Note: the PDK is modified. The flow below ran on ASAP7 with modified .lib files, in which the cells' delays, pin capacitances and power were randomly rescaled. The results are therefore not those of the original ASAP7. The other PDK files (.lef, .gds, wire RC) are unchanged.

<file path="src/rtl/mem_loader.sv">
// Streams a program image into a word memory, then releases the CPU and times its run.
// Optional LOADER_ZERO_FILL_EN: zero the memory above the image before starting the CPU.
module mem_loader #(
  parameter int DEPTH  = 512,
  parameter int ADDR_W = 9
) (
  input  logic              CLK,
  input  logic              RESET,
  input  logic              in_valid,
  output logic              in_ready,
  input  logic [31:0]       in_data,
  input  logic              in_last,
  output logic              mem_we,
  output logic [ADDR_W-1:0] mem_addr,
  output logic [31:0]       mem_wdata,
  output logic              cpu_start,
  input  logic              finish,
  output logic [ADDR_W:0]   load_count,
  output logic [31:0]       cycle_count,
  output logic              trunc_err
);

`ifdef LOADER_ZERO_FILL_EN
  typedef enum logic [1:0] {LOAD, CLEAR, RUN, DONE} state_t;
  logic [ADDR_W:0] clr_addr;
`else
  typedef enum logic [1:0] {LOAD, RUN, DONE} state_t;
`endif

  localparam logic [ADDR_W:0] LAST_IDX = (ADDR_W+1)'(DEPTH - 1);
  localparam logic [ADDR_W:0] FULL     = (ADDR_W+1)'(DEPTH);

  state_t          state;
  logic            accept, end_load, fin;
  logic [ADDR_W:0] cnt_nxt;

  assign accept   = in_valid & in_ready;
  assign end_load = in_last | (load_count == LAST_IDX);
  assign cnt_nxt  = load_count + 1'b1;
  // An unknown halt line must never stop the run.
  assign fin      = (finish === 1'b1);

  always_ff @(posedge CLK) begin
    if (RESET) begin
      state       <= LOAD;
      in_ready    <= 1'b1;
      mem_we      <= 1'b0;
      mem_addr    <= '0;
      mem_wdata   <= '0;
      cpu_start   <= 1'b0;
      load_count  <= '0;
      cycle_count <= '0;
      trunc_err   <= 1'b0;
`ifdef LOADER_ZERO_FILL_EN
      clr_addr    <= '0;
`endif
    end else begin
      mem_we <= 1'b0;
      case (state)
        LOAD: if (accept) begin
          mem_we     <= 1'b1;
          mem_addr   <= load_count[ADDR_W-1:0];
          mem_wdata  <= in_data;
          load_count <= cnt_nxt;
          if (end_load) begin
            in_ready <= 1'b0;
            if (!in_last) trunc_err <= 1'b1;
`ifdef LOADER_ZERO_FILL_EN
            if (cnt_nxt == FULL) state <= RUN;
            else begin
              state    <= CLEAR;
              clr_addr <= cnt_nxt;
            end
`else
            state <= RUN;
`endif
          end
        end
`ifdef LOADER_ZERO_FILL_EN
        CLEAR: begin
          mem_we    <= 1'b1;
          mem_addr  <= clr_addr[ADDR_W-1:0];
          mem_wdata <= '0;
          clr_addr  <= clr_addr + 1'b1;
          if (clr_addr == LAST_IDX) state <= RUN;
        end
`endif
        // First RUN cycle only raises cpu_start, so the final write lands before the CPU runs.
        RUN: begin
          if (!cpu_start)                cpu_start   <= 1'b1;
          else if (fin)                  state       <= DONE;
          else if (cycle_count != '1)    cycle_count <= cycle_count + 1'b1;
        end
        DONE: ;
        default: state <= LOAD;
      endcase
    end
  end

`ifndef LOADER_ZERO_FILL_EN
  logic unused_full;
  assign unused_full = |FULL;
`endif

endmodule

</file>
<file path="config.mk">
export PLATFORM = asap7
export DESIGN_NAME = mem_loader
export DESIGN_NICKNAME = d
export VERILOG_FILES = /design/src/rtl/mem_loader.sv
export SDC_FILE = /design/constraint.sdc
export NUM_CORES = 1
export LEC_CHECK = 0
export BC_NLDM_LIB_FILES = /design/modified/asap7sc7p5t_AO_RVT_FF_nldm_211120.lib /design/modified/asap7sc7p5t_INVBUF_RVT_FF_nldm_220122.lib /design/modified/asap7sc7p5t_OA_RVT_FF_nldm_211120.lib /design/modified/asap7sc7p5t_SIMPLE_RVT_FF_nldm_211120.lib /design/modified/asap7sc7p5t_SEQ_RVT_FF_nldm_220123.lib
export BUFFER_PORTS_ARGS = -buffer_cell BUFx2_ASAP7_75t_R
export CORE_UTILIZATION = 40
export CORNER = BC
export DETAILED_ROUTE_END_ITERATION = 7
export GPL_ROUTABILITY_DRIVEN = 0
export GPL_TIMING_DRIVEN = 0
export PLACE_DENSITY = 0.73
export SYNTH_ARGS = -nofsm -noshare
export SYNTH_HDL_FRONTEND = slang
export SYNTH_SLANG_ARGS = --single-unit
</file>
<file path="constraint.sdc">
# times in ps, capacitances in fF
create_clock -name CLK -period 510 [get_ports CLK]
set_input_delay 51 -clock CLK [delete_from_list [all_inputs] [get_ports CLK]]
set_output_delay 51 -clock CLK [all_outputs]
set_load 2 [all_outputs]
</file>
<file path="asap7_excerpts/config.mk">
# Some lines of asap7/config.mk
# A value set with ?= is a default, which the design's own settings replace.
export DONT_USE_CELLS          = *x1p*_ASAP7* *xp*_ASAP7*
export DONT_USE_CELLS          += SDF* ICG*
export IO_PLACER_H             ?= M4
export IO_PLACER_V             ?= M5
export MIN_ROUTING_LAYER       ?= M2
export MIN_CLK_ROUTING_LAYER   ?= M4
export MAX_ROUTING_LAYER       ?= M7
</file>
<file path="asap7_excerpts/tech.lef">
# Some lines of asap7/lef/asap7_tech_1x_201209.lef
LAYER M1
  TYPE ROUTING ;
  DIRECTION VERTICAL ;
  PITCH 0.036 ;
  WIDTH 0.018 ;
END M1
LAYER M2
  TYPE ROUTING ;
  DIRECTION HORIZONTAL ;
  WIDTH 0.018 ;
  PITCH 0.045 0.036 ;
END M2
LAYER M3
  TYPE ROUTING ;
  DIRECTION VERTICAL ;
  PITCH 0.036 ;
  WIDTH 0.018 ;
END M3
LAYER M4
  TYPE ROUTING ;
  DIRECTION HORIZONTAL ;
  PITCH 0.048 ;
  WIDTH 0.024 ;
END M4
LAYER M5
  TYPE ROUTING ;
  DIRECTION VERTICAL ;
  PITCH 0.048 ;
  WIDTH 0.024 ;
END M5
LAYER M6
  TYPE ROUTING ;
  DIRECTION HORIZONTAL ;
  PITCH 0.064 ;
  WIDTH 0.032 ;
END M6
LAYER M7
  TYPE ROUTING ;
  DIRECTION VERTICAL ;
  PITCH 0.064 ;
  WIDTH 0.032 ;
  TYPE ROUTING ;
  DIRECTION VERTICAL ;
END M7
# Some lines of asap7/lef/asap7sc7p5t_28_R_1x_220121a.lef
SITE asap7sc7p5t
  CLASS CORE ;
  SIZE 0.054 BY 0.270 ;
END asap7sc7p5t
</file>
<file path="asap7_excerpts/setRC.tcl">
# Some lines of asap7/setRC.tcl
# kohm/um and fF/um, for estimates until the routed wires are extracted.
set_layer_rc -layer M2 -resistance 4.62311E-02 -capacitance 1.84542E-01
set_layer_rc -layer M3 -resistance 3.63251E-02 -capacitance 1.53955E-01
set_layer_rc -layer M4 -resistance 2.03083E-02 -capacitance 1.89434E-01
set_layer_rc -layer M5 -resistance 1.93005E-02 -capacitance 1.71593E-01
set_layer_rc -layer M6 -resistance 1.18619E-02 -capacitance 1.76146E-01
set_layer_rc -layer M7 -resistance 1.25311E-02 -capacitance 1.47030E-01
set_wire_rc -signal -resistance 3.23151E-02 -capacitance 1.73323E-01
set_wire_rc -clock -resistance 5.13971E-02 -capacitance 1.44549E-01
</file>
<file path="asap7_excerpts/modified/cells.lib">
/* modified .lib (not the original values) */
/* Excerpt of the modified library that the flow read. It holds, for a selection of cell families,
   the type with the most instances after synthesis (run 1). Some cells of the worst setup path
   after layout (run 1) are included. Delay tables are given for some arcs of that path, cut to the
   rows and columns near its slews and loads. Further tables are examples, with their first few
   index points only. All files have the units and conditions of the first. Everything else is left
   out. */
/* /design/modified/asap7sc7p5t_AO_RVT_FF_nldm_211120.lib (modified) */
library (asap7sc7p5t_AO_RVT_FF_nldm_211120) {
  delay_model : table_lookup;
  capacitive_load_unit (1,ff);
  leakage_power_unit : "1pW";
  time_unit : "1ps";
  voltage_unit : "1V";
  nom_voltage : 0.77;
  lu_table_template (delay_template_7x7_x1) {
    variable_1 : input_net_transition;
    variable_2 : total_output_net_capacitance;
  }
  cell (AO21x1_ASAP7_75t_R) {
    area : 0.08748;
    leakage_power () {
      value : 55.7703;
    }
    pin (Y) {
      direction : output;
      function : "(A1 * A2) + (B)";
      max_capacitance : 46.08;
    }
    pin (A1) {
      direction : input;
      capacitance : 0.663409;
    }
    pin (A2) {
      direction : input;
      capacitance : 0.678565;
    }
    pin (B) {
      direction : input;
      capacitance : 0.678875;
    }
  }
  cell (AOI21x1_ASAP7_75t_R) {
    area : 0.11664;
    pin (Y) {
      direction : output;
      function : "(!A1 * !B) + (!A2 * !B)";
      max_capacitance : 23.04;
      timing () {
        related_pin : "A2";
        timing_sense : negative_unate;
        timing_type : combinational;
        cell_rise (delay_template_7x7_x1) {
          index_1 ("5, 10, 20");
          index_2 ("0.36, 0.72");
          values ( \
            "4.43476, 5.07589", \
            "5.20292, 5.87956", \
            "6.2946, 7.09162" \
          );
        }
      }
    }
    pin (A1) {
      direction : input;
      capacitance : 1.32658;
    }
    pin (A2) {
      direction : input;
      capacitance : 1.16605;
    }
    pin (B) {
      direction : input;
      capacitance : 1.32853;
    }
  }
}
/* /design/modified/asap7sc7p5t_INVBUF_RVT_FF_nldm_220122.lib (modified) */
library (asap7sc7p5t_INVBUF_RVT_FF_nldm_211120) {
  lu_table_template (delay_template_7x7_x1) {
    variable_1 : input_net_transition;
    variable_2 : total_output_net_capacitance;
  }
  power_lut_template (power_template_7x7_x1) {
    variable_1 : input_transition_time;
    variable_2 : total_output_net_capacitance;
  }
  cell (BUFx2_ASAP7_75t_R) {
    area : 0.0729;
    leakage_power () {
      value : 39.1404;
    }
    pin (Y) {
      direction : output;
      function : "A";
      max_capacitance : 92.16;
      internal_power () {
        related_pin : "A";
        rise_power (power_template_7x7_x1) {
          index_1 ("5, 10, 20");
          index_2 ("1.44, 2.88");
          values ( \
            "0.238825, 0.249724", \
            "0.231677, 0.241167", \
            "0.225607, 0.232238" \
          );
        }
      }
    }
    pin (A) {
      direction : input;
      capacitance : 0.478945;
    }
  }
  cell (BUFx3_ASAP7_75t_R) {
    area : 0.08748;
    pin (Y) {
      direction : output;
      function : "A";
      max_capacitance : 92.16;
      timing () {
        related_pin : "A";
        timing_sense : positive_unate;
        timing_type : combinational;
        cell_fall (delay_template_7x7_x1) {
          index_1 ("10, 20");
          index_2 ("2.88, 5.76");
          values ( \
            "12.4746, 14.6694", \
            "14.9699, 17.1688" \
          );
        }
      }
    }
    pin (A) {
      direction : input;
      capacitance : 0.575616;
    }
  }
  cell (BUFx6f_ASAP7_75t_R) {
    area : 0.1458;
    pin (Y) {
      direction : output;
      function : "A";
      max_capacitance : 184.32;
      timing () {
        related_pin : "A";
        timing_sense : positive_unate;
        timing_type : combinational;
        cell_fall (delay_template_7x7_x1) {
          index_1 ("5, 10, 20, 40");
          index_2 ("5.76, 11.52");
          values ( \
            "10.7673, 12.9873", \
            "12.1371, 14.3735", \
            "14.6486, 16.844", \
            "18.2979, 20.5951" \
          );
        }
      }
    }
    pin (A) {
      direction : input;
      capacitance : 1.10652;
    }
  }
  cell (INVx1_ASAP7_75t_R) {
    area : 0.04374;
    leakage_power () {
      value : 20.5482;
    }
    pin (Y) {
      direction : output;
      function : "!A";
      max_capacitance : 46.08;
      timing () {
        related_pin : "A";
        timing_sense : negative_unate;
        timing_type : combinational;
        cell_rise (delay_template_7x7_x1) {
          index_1 ("5, 10");
          index_2 ("0.72, 1.44, 2.88");
          values ( \
            "5.5599, 7.67398, 11.8137", \
            "7.14212, 9.4742, 13.5953" \
          );
        }
      }
    }
    pin (A) {
      direction : input;
      capacitance : 0.567484;
    }
  }
}
/* /design/modified/asap7sc7p5t_OA_RVT_FF_nldm_211120.lib (modified) */
library (asap7sc7p5t_OA_RVT_FF_nldm_211120) {
  lu_table_template (delay_template_7x7_x1) {
    variable_1 : input_net_transition;
    variable_2 : total_output_net_capacitance;
  }
  power_lut_template (power_template_7x7_x1) {
    variable_1 : input_transition_time;
    variable_2 : total_output_net_capacitance;
  }
  cell (OA211x2_ASAP7_75t_R) {
    area : 0.11664;
    leakage_power () {
      value : 57.1324;
    }
    pin (Y) {
      direction : output;
      function : "(A1 * B * C) + (A2 * B * C)";
      max_capacitance : 92.16;
      timing () {
        related_pin : "A1";
        timing_sense : positive_unate;
        timing_type : combinational;
        cell_rise (delay_template_7x7_x1) {
          index_1 ("5, 10, 20");
          index_2 ("1.44, 2.88, 5.76");
          values ( \
            "16.6487, 19.1294, 23.2265", \
            "17.8697, 20.268, 24.3849", \
            "20.2204, 22.677, 26.7783" \
          );
        }
      }
      internal_power () {
        related_pin : "C";
        when : "(!A1 * A2 * B)";
        rise_power (power_template_7x7_x1) {
          index_1 ("5, 10");
          index_2 ("1.44, 2.88, 5.76");
          values ( \
            "0.135448, 0.138989, 0.144439", \
            "0.134192, 0.137613, 0.14311" \
          );
        }
      }
    }
    pin (A1) {
      direction : input;
      capacitance : 0.470814;
    }
    pin (A2) {
      direction : input;
      capacitance : 0.496265;
    }
    pin (B) {
      direction : input;
      capacitance : 0.380205;
    }
    pin (C) {
      direction : input;
      capacitance : 0.389117;
    }
  }
}
/* /design/modified/asap7sc7p5t_SIMPLE_RVT_FF_nldm_211120.lib (modified) */
library (asap7sc7p5t_SIMPLE_RVT_FF_nldm_250407) {
  lu_table_template (delay_template_7x7) {
    variable_1 : input_net_transition;
    variable_2 : total_output_net_capacitance;
  }
  cell (AND3x1_ASAP7_75t_R) {
    area : 0.08748;
    cell_leakage_power : 31.5963;
    leakage_power () {
      value : 31.5963;
    }
    pin (Y) {
      direction : output;
      function : "(A * B * C)";
      max_capacitance : 46.08;
      timing () {
        related_pin : "A";
        timing_sense : positive_unate;
        timing_type : combinational;
        cell_rise (delay_template_7x7) {
          index_1 ("5, 10");
          index_2 ("0.72, 1.44, 2.88");
          values ( \
            "16.8361, 19.5724, 24.2448", \
            "18.1783, 20.8994, 25.5646" \
          );
        }
      }
    }
    pin (A) {
      direction : input;
      capacitance : 0.54879;
    }
    pin (B) {
      direction : input;
      capacitance : 0.514455;
    }
    pin (C) {
      direction : input;
      capacitance : 0.54215;
    }
  }
  cell (NAND2x1_ASAP7_75t_R) {
    area : 0.08748;
    cell_leakage_power : 37.9719;
    leakage_power () {
      value : 37.9719;
    }
    pin (Y) {
      direction : output;
      function : "(!A) + (!B)";
      max_capacitance : 46.08;
      timing () {
        related_pin : "A";
        timing_sense : negative_unate;
        timing_type : combinational;
        cell_rise (delay_template_7x7) {
          index_1 ("5, 10, 20");
          index_2 ("0.72, 1.44, 2.88");
          values ( \
            "6.9019, 8.68391, 12.1479", \
            "8.36064, 10.1533, 13.6409", \
            "10.9419, 13.0749, 16.7" \
          );
        }
      }
    }
    pin (A) {
      direction : input;
      capacitance : 1.21925;
    }
    pin (B) {
      direction : input;
      capacitance : 1.22102;
    }
  }
  cell (NOR2x1_ASAP7_75t_R) {
    area : 0.08748;
    cell_leakage_power : 21.5603;
    leakage_power () {
      value : 21.5603;
    }
    pin (Y) {
      direction : output;
      function : "(!A * !B)";
      max_capacitance : 46.08;
      timing () {
        related_pin : "A";
        timing_sense : negative_unate;
        timing_type : combinational;
        cell_rise (delay_template_7x7) {
          index_1 ("5, 10, 20");
          index_2 ("0.72, 1.44, 2.88");
          values ( \
            "8.30596, 10.6185, 15.1415", \
            "9.79789, 12.1842, 16.7298", \
            "11.72, 14.5651, 19.616" \
          );
        }
      }
    }
    pin (A) {
      direction : input;
      capacitance : 1.07855;
    }
    pin (B) {
      direction : input;
      capacitance : 1.09315;
    }
  }
  cell (OR2x2_ASAP7_75t_R) {
    area : 0.08748;
    cell_leakage_power : 69.4194;
    leakage_power () {
      value : 69.4194;
    }
    pin (Y) {
      direction : output;
      function : "(A) + (B)";
      max_capacitance : 92.16;
    }
    pin (A) {
      direction : input;
      capacitance : 0.424848;
    }
    pin (B) {
      direction : input;
      capacitance : 0.423311;
    }
  }
  cell (OR4x1_ASAP7_75t_R) {
    area : 0.10206;
    pin (Y) {
      direction : output;
      function : "(A) + (B) + (C) + (D)";
      max_capacitance : 46.08;
      timing () {
        related_pin : "A";
        timing_sense : positive_unate;
        timing_type : combinational;
        cell_fall (delay_template_7x7) {
          index_1 ("10, 20");
          index_2 ("0.72, 1.44, 2.88");
          values ( \
            "21.3842, 24.0902, 28.507", \
            "23.9266, 26.6195, 31.0318" \
          );
        }
      }
    }
    pin (A) {
      direction : input;
      capacitance : 0.486128;
    }
    pin (B) {
      direction : input;
      capacitance : 0.454097;
    }
    pin (C) {
      direction : input;
      capacitance : 0.453127;
    }
    pin (D) {
      direction : input;
      capacitance : 0.466528;
    }
  }
  cell (OR5x1_ASAP7_75t_R) {
    area : 0.11664;
    pin (Y) {
      direction : output;
      function : "(A) + (B) + (C) + (D) + (E)";
      max_capacitance : 46.08;
      timing () {
        related_pin : "C";
        timing_sense : positive_unate;
        timing_type : combinational;
        cell_fall (delay_template_7x7) {
          index_1 ("20, 40, 80");
          index_2 ("0.72, 1.44");
          values ( \
            "30.5257, 33.5106", \
            "33.5961, 36.6322", \
            "38.2312, 41.3379" \
          );
        }
      }
      timing () {
        related_pin : "D";
        timing_sense : positive_unate;
        timing_type : combinational;
        cell_fall (delay_template_7x7) {
          index_1 ("10, 20");
          index_2 ("0.72, 1.44");
          values ( \
            "30.0319, 33.0179", \
            "31.586, 34.5719" \
          );
        }
      }
    }
    pin (A) {
      direction : input;
      capacitance : 0.419832;
    }
    pin (B) {
      direction : input;
      capacitance : 0.386634;
    }
    pin (C) {
      direction : input;
      capacitance : 0.385151;
    }
    pin (D) {
      direction : input;
      capacitance : 0.385451;
    }
    pin (E) {
      direction : input;
      capacitance : 0.41562;
    }
  }
  cell (XNOR2x2_ASAP7_75t_R) {
    area : 0.16038;
    cell_leakage_power : 60.2024;
    leakage_power () {
      value : 60.2024;
    }
    pin (Y) {
      direction : output;
      function : "(A * B) + (!A * !B)";
      max_capacitance : 92.16;
      timing () {
        related_pin : "A";
        timing_sense : non_unate;
        timing_type : combinational;
        cell_rise (delay_template_7x7) {
          index_1 ("5, 10, 20");
          index_2 ("1.44, 2.88, 5.76");
          values ( \
            "19.6985, 21.8526, 25.7198", \
            "20.7962, 22.9553, 26.8187", \
            "22.7173, 24.8737, 28.747" \
          );
        }
      }
    }
    pin (A) {
      direction : input;
      capacitance : 0.941549;
    }
    pin (B) {
      direction : input;
      capacitance : 0.882476;
    }
  }
}
/* /design/modified/asap7sc7p5t_SEQ_RVT_FF_nldm_220123.lib (modified) */
library (asap7sc7p5t_SEQ_RVT_FF_nldm_220123) {
  lu_table_template (delay_template_7x7) {
    variable_1 : input_net_transition;
    variable_2 : total_output_net_capacitance;
  }
  power_lut_template (passive_power_template_7x1) {
    variable_1 : input_transition_time;
  }
  cell (DFFHQNx1_ASAP7_75t_R) {
    area : 0.2916;
    leakage_power () {
      value : 82.8839;
    }
    pin (QN) {
      direction : output;
      function : "IQN";
      max_capacitance : 46.08;
      timing () {
        related_pin : "CLK";
        timing_sense : non_unate;
        timing_type : rising_edge;
        cell_fall (delay_template_7x7) {
          index_1 ("10, 20, 40");
          index_2 ("1.44, 2.88");
          values ( \
            "43.2878, 49.9902", \
            "46.4384, 53.1337", \
            "50.987, 57.6808" \
          );
        }
      }
    }
    pin (CLK) {
      direction : input;
      capacitance : 0.52201;
      internal_power () {
        when : "(!D * !QN)";
        fall_power (passive_power_template_7x1) {
          index_1 ("5, 10, 20");
          values ( \
            "0.598549, 0.593718, 0.589418" \
          );
        }
      }
    }
    pin (D) {
      direction : input;
      capacitance : 0.62135;
    }
    ff (IQN,IQNN) {
      clocked_on : "CLK";
      next_state : "!D";
    }
  }
}
</file>
(results with the modified .lib)
## Word-level counts from Yosys, hierarchy flattened

Cells that the tools add are included.
W data, S select, Z words.

| word-level totals | value |
|---|---|
| logic and storage cells | 39 |
| register bits after elaboration | 89 |
| bits of input ports | 37 |

| operators by class | value |
|---|---|
| bitwise operators | 6 |
| add/subtract/negate cells | 2 |
| equality and inequality tests | 9 |
| mux-type cells | 6 |
| reductions and logical operators | 7 |

Operators by type and width:

| kind | number |
|---|---|
| $add A32 B1 Y32 const B | 1 |
| $ne A32 B32 Y1 const B | 1 |
| $add A10 B1 Y10 const B | 1 |
| $eq A10 B9 Y1 const B | 1 |
| $mux W2 | 4 |
| $ne A2 B2 Y1 const B | 4 |
| $reduce_and A4 Y1 | 2 |
| $pmux W2 S3 | 1 |
| $reduce_and A5 Y1 | 1 |
| $not A1 Y1 | 4 |
| $reduce_and A3 Y1 | 1 |
| $eq A2 B1 Y1 const B | 1 |
| $eq A2 B2 Y1 const B | 1 |
| $logic_not A2 Y1 | 1 |
| $reduce_and A2 Y1 | 1 |
| $reduce_or A2 Y1 | 1 |
| $and A1 B1 Y1 | 1 |
| $eqx A1 B1 Y1 const B | 1 |
| $mux W1 | 1 |
| $or A1 B1 Y1 | 1 |

## Depth between registers and ports, before layout

Gate-level depths: netlist (run 1).

| logic depth | value |
|---|---|
| word-level depth | 5 |
| depth in mapped cells | 9 |
| mapped depth without buffers | 5 |

## Least setup slack after synthesis (run 1)

No wires, ideal clock.

| path | value |
|---|---|
| path kind | reg2reg |
| start | register cycle_count[2] |
| end | register cycle_count[31] |
| required time | 492.2 ps |
| clock period less this slack | 224.1 ps |
| path slack | 285.9 ps |
| library setup time | 17.8 ps |
| buffers on the path | 3 |
| arrival time | 206.3 ps |
| stages on the path, launching flop included | 9 |
| cell sequence | DFFHQNx1 OR5x1 BUFx3 OR4x1 BUFx6f OR4x2 BUFx6f OR5x1 AOI21x1 |

| on the way | value |
|---|---|
| word-level cells in the longest chain between the ends | 2 |
| elaborated cells between the ends (all ways) | 3 |
| those cells by class | add/sub (1); eq/ne (1); reduce/logical (1) |

Ends and longest elaborated chain:

| element | RTL line | RTL |
|---|---|---|
| start, declared | 19 | `output logic [31:0] cycle_count,` |
| start signal, assigned | 92 | `else if (cycle_count != '1) cycle_count <= cycle_count + 1'b1;` |
| parallel branches: the longest is 2 deep, another holds $add A32 B1 Y32 | -- |  |

Parallel ways; which one is timed is not known.
A chain may end at the register's enable or synchronous reset.

## Worst setup path in the final report (run 1)

Ends and elaborated chain as after synthesis.

## Cells and area after synthesis (run 1), for the excerpt's cell types

Instances and area:

| library cell | number | total area (um^2) |
|---|---|---|
| INVx1 | 95 | 4.155 |
| DFFHQNx1 | 89 | 25.952 |
| BUFx2 | 73 | 5.322 |
| OA211x2 | 48 | 5.599 |
| OR2x2 | 39 | 3.412 |
| OR4x1 | 21 | 2.143 |
| AND3x1 | 19 | 1.662 |
| NAND2x1 | 19 | 1.662 |
| AO21x1 | 17 | 1.487 |
| AOI21x1 | 9 | 1.050 |
| OR5x1 | 9 | 1.050 |
| NOR2x1 | 6 | 0.525 |
| XNOR2x2 | 5 | 0.802 |
| BUFx6f | 2 | 0.292 |
| BUFx3 | 1 | 0.087 |
| other types (14) | 59 | 6.853 |
| all cells | 511 | 62.052 |

## Cell delays on the worst setup path of the routed design (run 1)

Extracted parasitics: loads include the wires, and delays are computed at the effective capacitance, not at the whole load.

| launch | value |
|---|---|
| path kind | reg2reg |
| clock arrival at the launching flip-flop | 38.5 ps |

Arcs:

| library cell | timing arc | edges | wire delay to the input (ps) | slew at the input (ps) | fanout | load (fF) | arc delay (ps) |
|---|---|---|---|---|---|---|---|
| DFFHQNx1 | CLK->QN | rise->fall | 0.0 | 17.4 | 3 | 2.61 | 50.9 |
| OR5x1 | C->Y | fall->fall | 0.3 | 27.7 | 1 | 0.66 | 31.4 |
| BUFx3 | A->Y | fall->fall | 0.1 | 10.3 | 6 | 5.19 | 13.9 |
| OR4x1 | A->Y | fall->fall | 0.7 | 10.6 | 1 | 1.18 | 23.2 |
| BUFx6f | A->Y | fall->fall | 0.1 | 11.6 | 8 | 6.95 | 12.6 |
| OR4x2 | A->Y | fall->fall | 1.0 | 8.7 | 5 | 4.73 | 32.9 |
| BUFx6f | A->Y | fall->fall | 0.6 | 20.8 | 10 | 9.76 | 15.9 |
| OR5x1 | D->Y | fall->fall | 0.7 | 10.7 | 1 | 1.26 | 32.3 |
| AOI21x1 | A2->Y | fall->rise | 0.1 | 13.8 | 1 | 0.70 | 6.3 |

| end of the path | value |
|---|---|
| arrival time | 261.5 ps |
| required time | 540.0 ps |
| path slack | 278.4 ps |

(results with the modified .lib)
==> flow_summary.yaml, run 1 <==
synthesis:
  synth-seq-area-share_pct: 41.82
  synth_fp_nets: 548
  avgSynthCellArea_sq_um: 0.1214
  synth_area_sq_um: 62.05
  synthCells: 511
  synth_cell_types: 29
  yosys_warnings: 1
  synth.ff_latch_count: 89
finish:
  post-route-util_pct: 49.92
  syn_to_final_growth_pct: 21.41
  final_common_cell: "BUFx2"
  insertedDiodeCount: 0
  drive_gt1_share_pct: 50.08
  layout_common_cells: "BUFx2 (195), INVx1 (95), DFFHQNx1 (89)"
  final_cells: 739
  layout.nets: 681
timing:
  rsz0062_at_grt: "no"
  skew_ps: 3.110
  hold_viol: 0
  fmax_mhz: 4318
  slew_violations: 0
  fin_crit_ps: 231.6
  period_share_pct: 45.41
  worst_pin_slew_ps: 45.54
  max_slew_margin_pct: 85.77
  fin_setup_tns_ps: 0
  final-setup-viol-count: 0
power_and_ir_drop:
  irDropWorstVdd_v: 0.001776
  leakage_nw: 25.69
  power_mw: 0.4734
  p_per_area_nw_per_um2: 6284
grt:
  gr-total-overflow: 0
  grt.total_usage_pct: 7.757
  grt_pass1_wl_microns: 2112
  grt_pass1_vias: 4439
  grt_max_degree: 16
drt:
  route.final.wire_length_microns: 1329
  viasPerCell: 6.411
  wl_m4_microns: 139
  avgRoutedWirePerCell_microns: 1.798
  drt_iter0_drc: 104
  firstDrtPassIters: 4
  via_count: 4738
  ant_nets: 0
  m2_length_microns: 550
  wl_m3_microns: 585
  drcViolationCount: 0
clock_tree:
  cts_setup_buffers: 0
  cts.htree.levels: 3
  clock_sinks: 89
  cts_hold_buf: 0
  cts_buffers: 9
  cts_buffer_depth: 2
  cts_resized: 0
  tritoncts: "built"
  clk_latency_ps: 39
  cts-root-buf: "BUFx4"
  clk_pin_slew_ps: 17
run_status:
  status: "completed"
place:
  place_inst: 723
  io_buffers: 122
  post-dp-hpwl_microns: 1031
floorplan:
  initial_core_util_pct: 41.12
  die_h_microns: 14.46
  dieArea_sq_um: 208.9
  coreArea_sq_um: 150.9
  ios: 124
  fp.dieW_microns: 14.46
  row_count: 45
setup_path:
  path_cells: "OR5x1 > BUFx3 > OR4x1 > BUFx6f > OR4x2 > BUFx6f > OR5x1 > AOI21x1"
  critPathKind: "flip-flop to flip-flop"
  cp_data_required_time_ps: 540
  setup.worst_path.end_class: "flip-flop"
  slowest_stage: "DFFHQNx1"
  cp_max_fo: 10
  cp_data_arrival_time_ps: 262
  cp-start-kind: "flip-flop"
  max_stage_delay_ps: 51
min_path:
  hp-class: "primary input to flip-flop"
job:
  drv_cap: 0
## flip-flops by register name, indices dropped and copies added (netlist names)
| signal | cells |
|---|---|
| cycle_count | 32 |
| state | 2 |
| mem_addr | 9 |
| in_ready | 1 |
| mem_wdata | 32 |
| cpu_start | 1 |
| mem_we | 1 |
| load_count | 10 |
| trunc_err | 1 |
## metal layers
metal	GRT usage (%)	part of all wire, %
M3	14.13	44
M4	3.225	10
M5	2.574	4.1
M7	0	0
M6	0	0
M2	18.19	41
## worst max-delay path, delay by kind of cell (launching register included)
family	cells	cell delay, ps
simple gates	4	120
flops	1	51
buf+inv	3	42
compound gates	1	6
## cell families (layout without fill, tap and decap cells)
kind of cell | Yosys count | in the layout | share of synthesized area, %
simple gates | 150 | 150 | 22.98
compound gates | 96 | 96 | 18.02
flops | 89 | 89 | 41.82
xor+xnor | 5 | 5 | 1.292
buf+inv | 171 | 309 | 15.88
## worst paths after layout
path | from | to | slack [ps] | cells past startpoint
worst min register to register | trunc_err$_SDFFE_PP0P_ | trunc_err$_SDFFE_PP0P_ | 39 | 1
worst min-delay path | in_last | state[0]$_SDFFE_PP0P_ | 18 | 3
worst max-delay path | cycle_count[2]$_SDFFE_PP0P_ | cycle_count[31]$_SDFFE_PP0P_ | 278 | 8
worst max register to register | cycle_count[2]$_SDFFE_PP0P_ | cycle_count[31]$_SDFFE_PP0P_ | 278 | 8
## synth_stat cells
cell      number  area [sq um]
BUFx2         73         5.322
AND4x1         3        0.3062
AND2x2        10        0.8748
OA31x2         2        0.4374
OR3x1         14         1.225
NAND3x1        2        0.3208
INVx1         95         4.155
OR2x4          1        0.1166
OR4x1         21         2.143
NOR3x1         4        0.6415
OR4x2          1        0.1166
OR3x2          2        0.2041
AOI22x1        1        0.1458
AND3x1        19         1.662
OR5x1          9         1.050
BUFx3          1       0.08748
OA211x2       48         5.599
AOI221x1       2        0.4082
DFFHQNx1      89         25.95
OAI21x1       12         1.400
AO21x1        17         1.487
OA21x2         3        0.3062
BUFx6f         2        0.2916
XNOR2x2        5        0.8019
AOI211x1       2        0.3499
NAND2x1       19         1.662
AOI21x1        9         1.050
NOR2x1         6        0.5249
OR2x2         39         3.412
## power by group
part / leakage, nW / internal (mW) / switching, mW
registers: 7.97 / 0.231 / 0.00447
logic: 17.1 / 0.0472 / 0.0418
clock network: 0.614 / 0.0524 / 0.0967
## layout make-up
class / count / area, sq um
Clock inverter: 7 / 0.8456
Multi-Input combinational cell: 251 / 26.24
Tap cell: 90 / 2.624
Fill cell: 805 / 75.57
Clock buffer: 9 / 0.9185
Timing Repair Buffer: 122 / 8.894
Sequential cell: 89 / 25.95
Buffer: 76 / 5.701
Inverter: 95 / 4.155
## through the flow
step                      setup slack, ps  hold WS (ps)  area (sq um)
after floorplan                     285.9         36.72         62.05
after global placement              277.9         37.90         73.57
after detailed placement            277.5         39.04         73.57
after CTS                           280.6         17.23         75.33
after global routing                274.2         16.18         75.33
final                               278.4         18.09         75.33
(Power assumes the default switching activity.)
==> run 2: changes to the inputs <==
==> constraint.sdc (replaced) <==
# times in ps, capacitances in fF
create_clock -name CLK -period 220 [get_ports CLK]
set_input_delay 22 -clock CLK [delete_from_list [all_inputs] [get_ports CLK]]
set_output_delay 22 -clock CLK [all_outputs]
set_load 2 [all_outputs]
(results with the modified .lib)
==> run 2 against run 1 <==
  * Combinational power increased by 130%
  * Critical endpoint unchanged
  * Via count increased by 0.27%
  * Sequential power increased by 130%
  * Utilization increased by 0.95 points
  * Die area unchanged
==> flow_summary.yaml, run 2 (synthesis gave the netlist of run 1 again) <==
run_status:
  status: "completed"
clock_tree:
  clock_sinks: 89
  cts_buffer_depth: 2
  clk_pin_slew_ps: 17
  tritoncts: "built"
  clk_latency_ps: 38
  cts_buffers: 9
  cts.htree.levels: 3
  cts-root-buf: "BUFx4"
place:
  dpl_cell_area_sq_um: 73.57
  post-dp-hpwl_microns: 1028
  io_buffers: 122
  place_inst: 723
  dp_worst_setup_slack_ps: -13.64
floorplan:
  dieArea_sq_um: 208.9
  coreArea_sq_um: 150.9
  row_count: 45
  die_h_microns: 14.46
  initial_core_util_pct: 41.12
  fp.dieW_microns: 14.46
  ios: 124
drt:
  firstDrtPassIters: 4
  drt_iter0_drc: 91
  drcViolationCount: 0
  via_count: 4751
  viasPerCell: 6.293
  ant_nets: 0
  route.final.wire_length_microns: 1337
  avgRoutedWirePerCell_microns: 1.771
setup_path:
  path_cells: "OR5x1 > BUFx3 > OR4x1 > BUFx6f > OR4x2 > BUFx6f > OR5x1 > AOI21x1"
  cp_max_fo: 8
  crit_family: "simple AND/OR/NAND/NOR gates"
  setup.worst_path.end_class: "flip-flop"
  r2r_slack_ps: 5
  critPathKind: "flip-flop to flip-flop"
  crit_start: "cycle_count[1]$_SDFFE_PP0P_"
  r2r_cells: 8
  cp_data_required_time_ps: 250
  r2r-end: "cycle_count[31]$_SDFFE_PP0P_"
  crit_cells: 8
  max_stage_delay_ps: 47
  cp_data_arrival_time_ps: 245
  crit_buf_inv: 3
  cp-start-kind: "flip-flop"
  crit_end: "cycle_count[31]$_SDFFE_PP0P_"
  slowest_stage: "DFFHQNx1"
  r2r-start: "cycle_count[1]$_SDFFE_PP0P_"
timing:
  max_slew_margin_pct: 85.90
  skew_ps: 3.041
  fin_ws_ps: 5.184
  slew_violations: 0
  worst_pin_slew_ps: 45.10
  fin_setup_tns_ps: 0
  final-setup-viol-count: 0
  timing.hold.ws_ps: 2.683
  period_share_pct: 97.64
  hold_viol: 0
  fmax_mhz: 4655
  fin_crit_ps: 214.8
grt:
  grt_pass1_wl_microns: 2137
  grt.total_usage_pct: 7.898
  grt_max_degree: 16
  grt_pass1_vias: 4488
  gr-total-overflow: 0
finish:
  area.sequential_sq_um: 25.97
  final_common_cell: "BUFx2"
  final_cells: 755
  post-route-util_pct: 50.87
  syn_to_final_growth_pct: 23.71
  layout.nets: 697
  top_regs: "cycle_count: 32 flops, mem_wdata: 32 flops, load_count: 10 flops"
  stdcell_area_sq_um: 76.76
  layout_common_cells: "BUFx2 (198), INVx1 (95), DFFHQNx1 (88)"
  insertedDiodeCount: 0
  nFillCells: 829
  drive_gt1_share_pct: 51.43
  multi_input_area_sq_um: 26.24
power_and_ir_drop:
  irDropWorstVdd_v: 0.004163
  p_per_area_nw_per_um2: 14450
  leakage_nw: 26.69
  power_mw: 1.109
min_path:
  min_from: "in_last"
  hp-class: "primary input to flip-flop"
job:
  drv_cap: 0
run 2: changes by cell type in the layout (fill, tap and decap cells not counted):
cell,before,now
BUFx3,1,14
BUFx2,195,198
INVx4,2,0
INVx6,0,2
BUFx4,9,10
DFFHQNx1,89,88
DFFHQNx2,0,1
INVx5,2,1
run 2: cell type report:
| cell class | count | area share [%] |
|---|---|---|
| plain buffers | 76 | 7.445 |
| clock buffers | 10 | 1.330 |
| clock inverters | 6 | 1.045 |
| inverters | 95 | 5.413 |
| multi-input cells | 251 | 34.19 |
| flip-flops and latches | 89 | 33.83 |
| well taps | 90 | 3.419 |
| repair buffers | 138 | 13.33 |
run 2: per-layer routing:
| layer | track usage (%) | vias up | wire [microns] |
|---|---|---|---|
| M1 | - | 1934 | - |
| M2 | 18.54 | 2483 | 548 |
| M3 | 14.33 | 268 | 596 |
| M4 | 3.395 | 66 | 144 |
| M5 | 2.534 | 0 | 48 |
| M6 | 0 | 0 | 0 |
| M7 | 0 | - | 0 |
run 2: worst register-to-register path, stage delays in order (launching register included):
cell and delay (ps):
DFFHQNx1 47, OR5x1 30, BUFx3 13, OR4x1 23, BUFx6f 13, OR4x2 30
BUFx6f 14, OR5x1 31, AOI21x1 6
run 2: report_power, final:
part / total [mW] / switching [mW] / internal (mW)
clock network: 0.355 / 0.223 / 0.132
logic: 0.209 / 0.0981 / 0.111
registers: 0.546 / 0.0103 / 0.535
run 2: what timing repair did:
item | 4_1_cts | 5_1_grt
setup buffers | 5 | 7
pin swaps | 1 | 2
setup endpoints to repair | 4 | 9
endpoints found under the hold margin | 7 | 0
gates resized for setup | 0 | 2
hold buffers | 4 | 0
run 2: worst min-delay path by stage:
stage | endpoint | slack, ps | cells past startpoint
6_report | trunc_err$_SDFFE_PP0P_ | 3 | 4
5_1_grt | state[0]$_SDFFE_PP0P_ | 0.8 | 4
4_1_cts | trunc_err$_SDFFE_PP0P_ | 1 | 4
3_5_place_dp | state[0]$_SDFFE_PP0P_ | 32 | 3
3_3_place_gp | state[0]$_SDFFE_PP0P_ | 32 | 3
2_1_floorplan | state[0]$_SDFFE_PP0P_ | 20 | 2
==> run 3: changes to the inputs <==
--- a/config.mk
+++ b/config.mk
@@ -7,12 +7,12 @@
 export LEC_CHECK = 0
 export BC_NLDM_LIB_FILES = /design/modified/asap7sc7p5t_AO_RVT_FF_nldm_211120.lib /design/modified/asap7sc7p5t_INVBUF_RVT_FF_nldm_220122.lib /design/modified/asap7sc7p5t_OA_RVT_FF_nldm_211120.lib /design/modified/asap7sc7p5t_SIMPLE_RVT_FF_nldm_211120.lib /design/modified/asap7sc7p5t_SEQ_RVT_FF_nldm_220123.lib
 export BUFFER_PORTS_ARGS = -buffer_cell BUFx2_ASAP7_75t_R
-export CORE_UTILIZATION = 40
+export CORE_UTILIZATION = 45
 export CORNER = BC
 export DETAILED_ROUTE_END_ITERATION = 7
 export GPL_ROUTABILITY_DRIVEN = 0
 export GPL_TIMING_DRIVEN = 0
-export PLACE_DENSITY = 0.73
+export PLACE_DENSITY = 0.79
 export SYNTH_ARGS = -nofsm -noshare
 export SYNTH_HDL_FRONTEND = slang
 export SYNTH_SLANG_ARGS = --single-unit
(results with the modified .lib)
==> run 3 against run 2 <==
  * Combinational power about the same
  * Fmax decreased by 2.0%
  * Non-clock buffer count increased by 1
  * Largest cell class unchanged
  * Largest power group unchanged
  * Highest routed layer unchanged
==> flow_summary.yaml, run 3 (synthesis gave the netlist of run 1 again) <==
run_status:
  status: "completed"
drt:
  drt_iter0_drc: 110
  top_layer: "M5"
  firstDrtPassIters: 4
  viasPerCell: 6.457
  ant_nets: 0
  wl_m4_microns: 128
  wl_m3_microns: 611
  m2_length_microns: 537
  avgRoutedWirePerCell_microns: 1.771
  via_count: 4856
  route.final.wire_length_microns: 1332
  drcViolationCount: 0
timing:
  rsz0062_at_grt: "yes"
  fin_setup_tns_ps: 0
  max_slew_margin_pct: 85.69
  slew_violations: 0
  fin_ws_ps: 0.8977
  fmax_mhz: 4564
  fin_crit_ps: 219.1
  period_share_pct: 99.59
  final-setup-viol-count: 0
  timing.hold.ws_ps: 1.579
  skew_ps: 3.054
  worst_pin_slew_ps: 45.80
  hold_viol: 0
power_and_ir_drop:
  pwr-share-comb_pct: 18.9
  internal-power_mw: 0.7670
  p_per_area_nw_per_um2: 14300
  power.sequential.fraction_pct: 49.7
  leakage_nw: 26.70
  p_sw_share_pct: 30.18
  irDropWorstVdd_v: 0.005904
  p_sw_mw: 0.3315
  pwr-share-clk_pct: 31.4
finish:
  drive_gt1_share_pct: 51.50
  stdcell_area_sq_um: 76.85
  nFillCells: 696
  final_cells: 752
  syn_to_final_growth_pct: 23.85
  top_regs: "cycle_count: 32 flops, mem_wdata: 32 flops, load_count: 10 flops"
  layout_common_cells: "BUFx2 (199), INVx1 (95), DFFHQNx1 (88)"
  final_common_cell: "BUFx2"
  insertedDiodeCount: 0
  layout.nets: 698
setup_path:
  setup.worst_path.end_class: "flip-flop"
  r2r_cells: 6
  crit_start: "cycle_count[22]$_SDFFE_PP0P_"
  crit_buf_inv: 1
  critPathKind: "flip-flop to flip-flop"
  crit_family: "simple AND/OR/NAND/NOR gates"
  cp_max_fo: 10
  r2r-start: "cycle_count[22]$_SDFFE_PP0P_"
  crit_end: "cycle_count[18]$_SDFFE_PP0P_"
  cp_data_arrival_time_ps: 249
  crit_cells: 6
  max_stage_delay_ps: 55
  path_cells: "OR4x1 > OR3x1 > NOR3x1 > BUFx2 > OR4x1 > AND3x1"
  slowest_stage: "DFFHQNx1"
  cp-start-kind: "flip-flop"
  r2r_slack_ps: 0.9
  crit_path_frequent_cell: "OR4x1"
  r2r-end: "cycle_count[18]$_SDFFE_PP0P_"
  cp_data_required_time_ps: 250
floorplan:
  dieArea_sq_um: 188.8
  initial_core_util_pct: 45.82
  fp.dieW_microns: 13.74
  row_count: 43
  coreArea_sq_um: 135.4
  die_h_microns: 13.74
  ios: 124
grt:
  grt_pass1_vias: 4517
  grt_pass1_wl_microns: 2116
  grt.total_usage_pct: 8.599
  gr-total-overflow: 0
  grt_max_degree: 16
clock_tree:
  cts-root-buf: "BUFx4"
  cts_buffers: 9
  cts.htree.levels: 3
  clk_pin_slew_ps: 18
  clk_latency_ps: 39
  tritoncts: "built"
  clock_sinks: 89
  cts_buffer_depth: 2
min_path:
  hp-class: "primary input to flip-flop"
place:
  dpl_cell_area_sq_um: 73.45
  io_buffers: 122
  place_inst: 719
  dp_worst_setup_slack_ps: -13.25
  post-dp-hpwl_microns: 1019
job:
  drv_cap: 0
run 3: area by class of cell:
type	instances	area [sq um]	area share (%)
multi-input cells	251	26.24	34.15
flip-flops and latches	89	25.97	33.79
repair buffers	139	10.32	13.43
plain buffers	76	5.701	7.418
inverters	95	4.155	5.407
well taps	86	2.508	3.263
clock inverters	7	1.035	1.347
clock buffers	9	0.9185	1.195
run 3: timing repair:
| action | CTS | global route |
|---|---|---|
| endpoints found under the hold margin | 7 | 0 |
| cloned | 0 | 0 |
| setup endpoints to repair | 4 | 8 |
| gates resized for setup | 0 | 1 |
| setup buffers | 5 | 8 |
| pin swaps | 1 | 0 |
| hold buffers | 4 | 0 |
run 3: how the worst min path moves through the flow:
| stage | cells after the start | start | endpoint |
|---|---|---|---|
| global placement | 3 | in_last | state[0]$_SDFFE_PP0P_ |
| floorplan | 2 | in_last | state[0]$_SDFFE_PP0P_ |
| CTS | 4 | finish | state[0]$_SDFFE_PP0P_ |
| finish | 4 | finish | state[0]$_SDFFE_PP0P_ |
| detailed placement | 3 | in_last | state[0]$_SDFFE_PP0P_ |
| global route | 4 | finish | state[0]$_SDFFE_PP0P_ |
run 3: worst min-delay path: stages:
cell	delay, ps
BUFx2	10
AO21x1	10
AOI21x1	4
BUFx2	10
run 3: metal layers:
| metal | up-vias | track usage, % |
|---|---|---|
| M4 | 69 | 2.601 |
| M1 | 1936 | - |
| M7 | - | 0 |
| M2 | 2537 | 19.74 |
| M6 | 0 | 0 |
| M5 | 0 | 3.498 |
| M3 | 314 | 16.32 |
run 3: metrics by stage:
stage | util [%] | total power [mW]
after floorplan | - | 0.7048
after global placement | 54.24 | 0.7679
after detailed placement | 54.24 | 0.7703
after CTS | 56.22 | 1.105
after global routing | 56.75 | 1.132
final | 56.75 | 1.099
run 3: power groups by stage:
stage,logic (mW),registers (mW),clock network (mW)
after floorplan,0.142,0.563,0
after global placement,0.204,0.563,0
after detailed placement,0.206,0.564,0
after CTS,0.210,0.546,0.349
after global routing,0.219,0.547,0.367
final,0.208,0.546,0.345
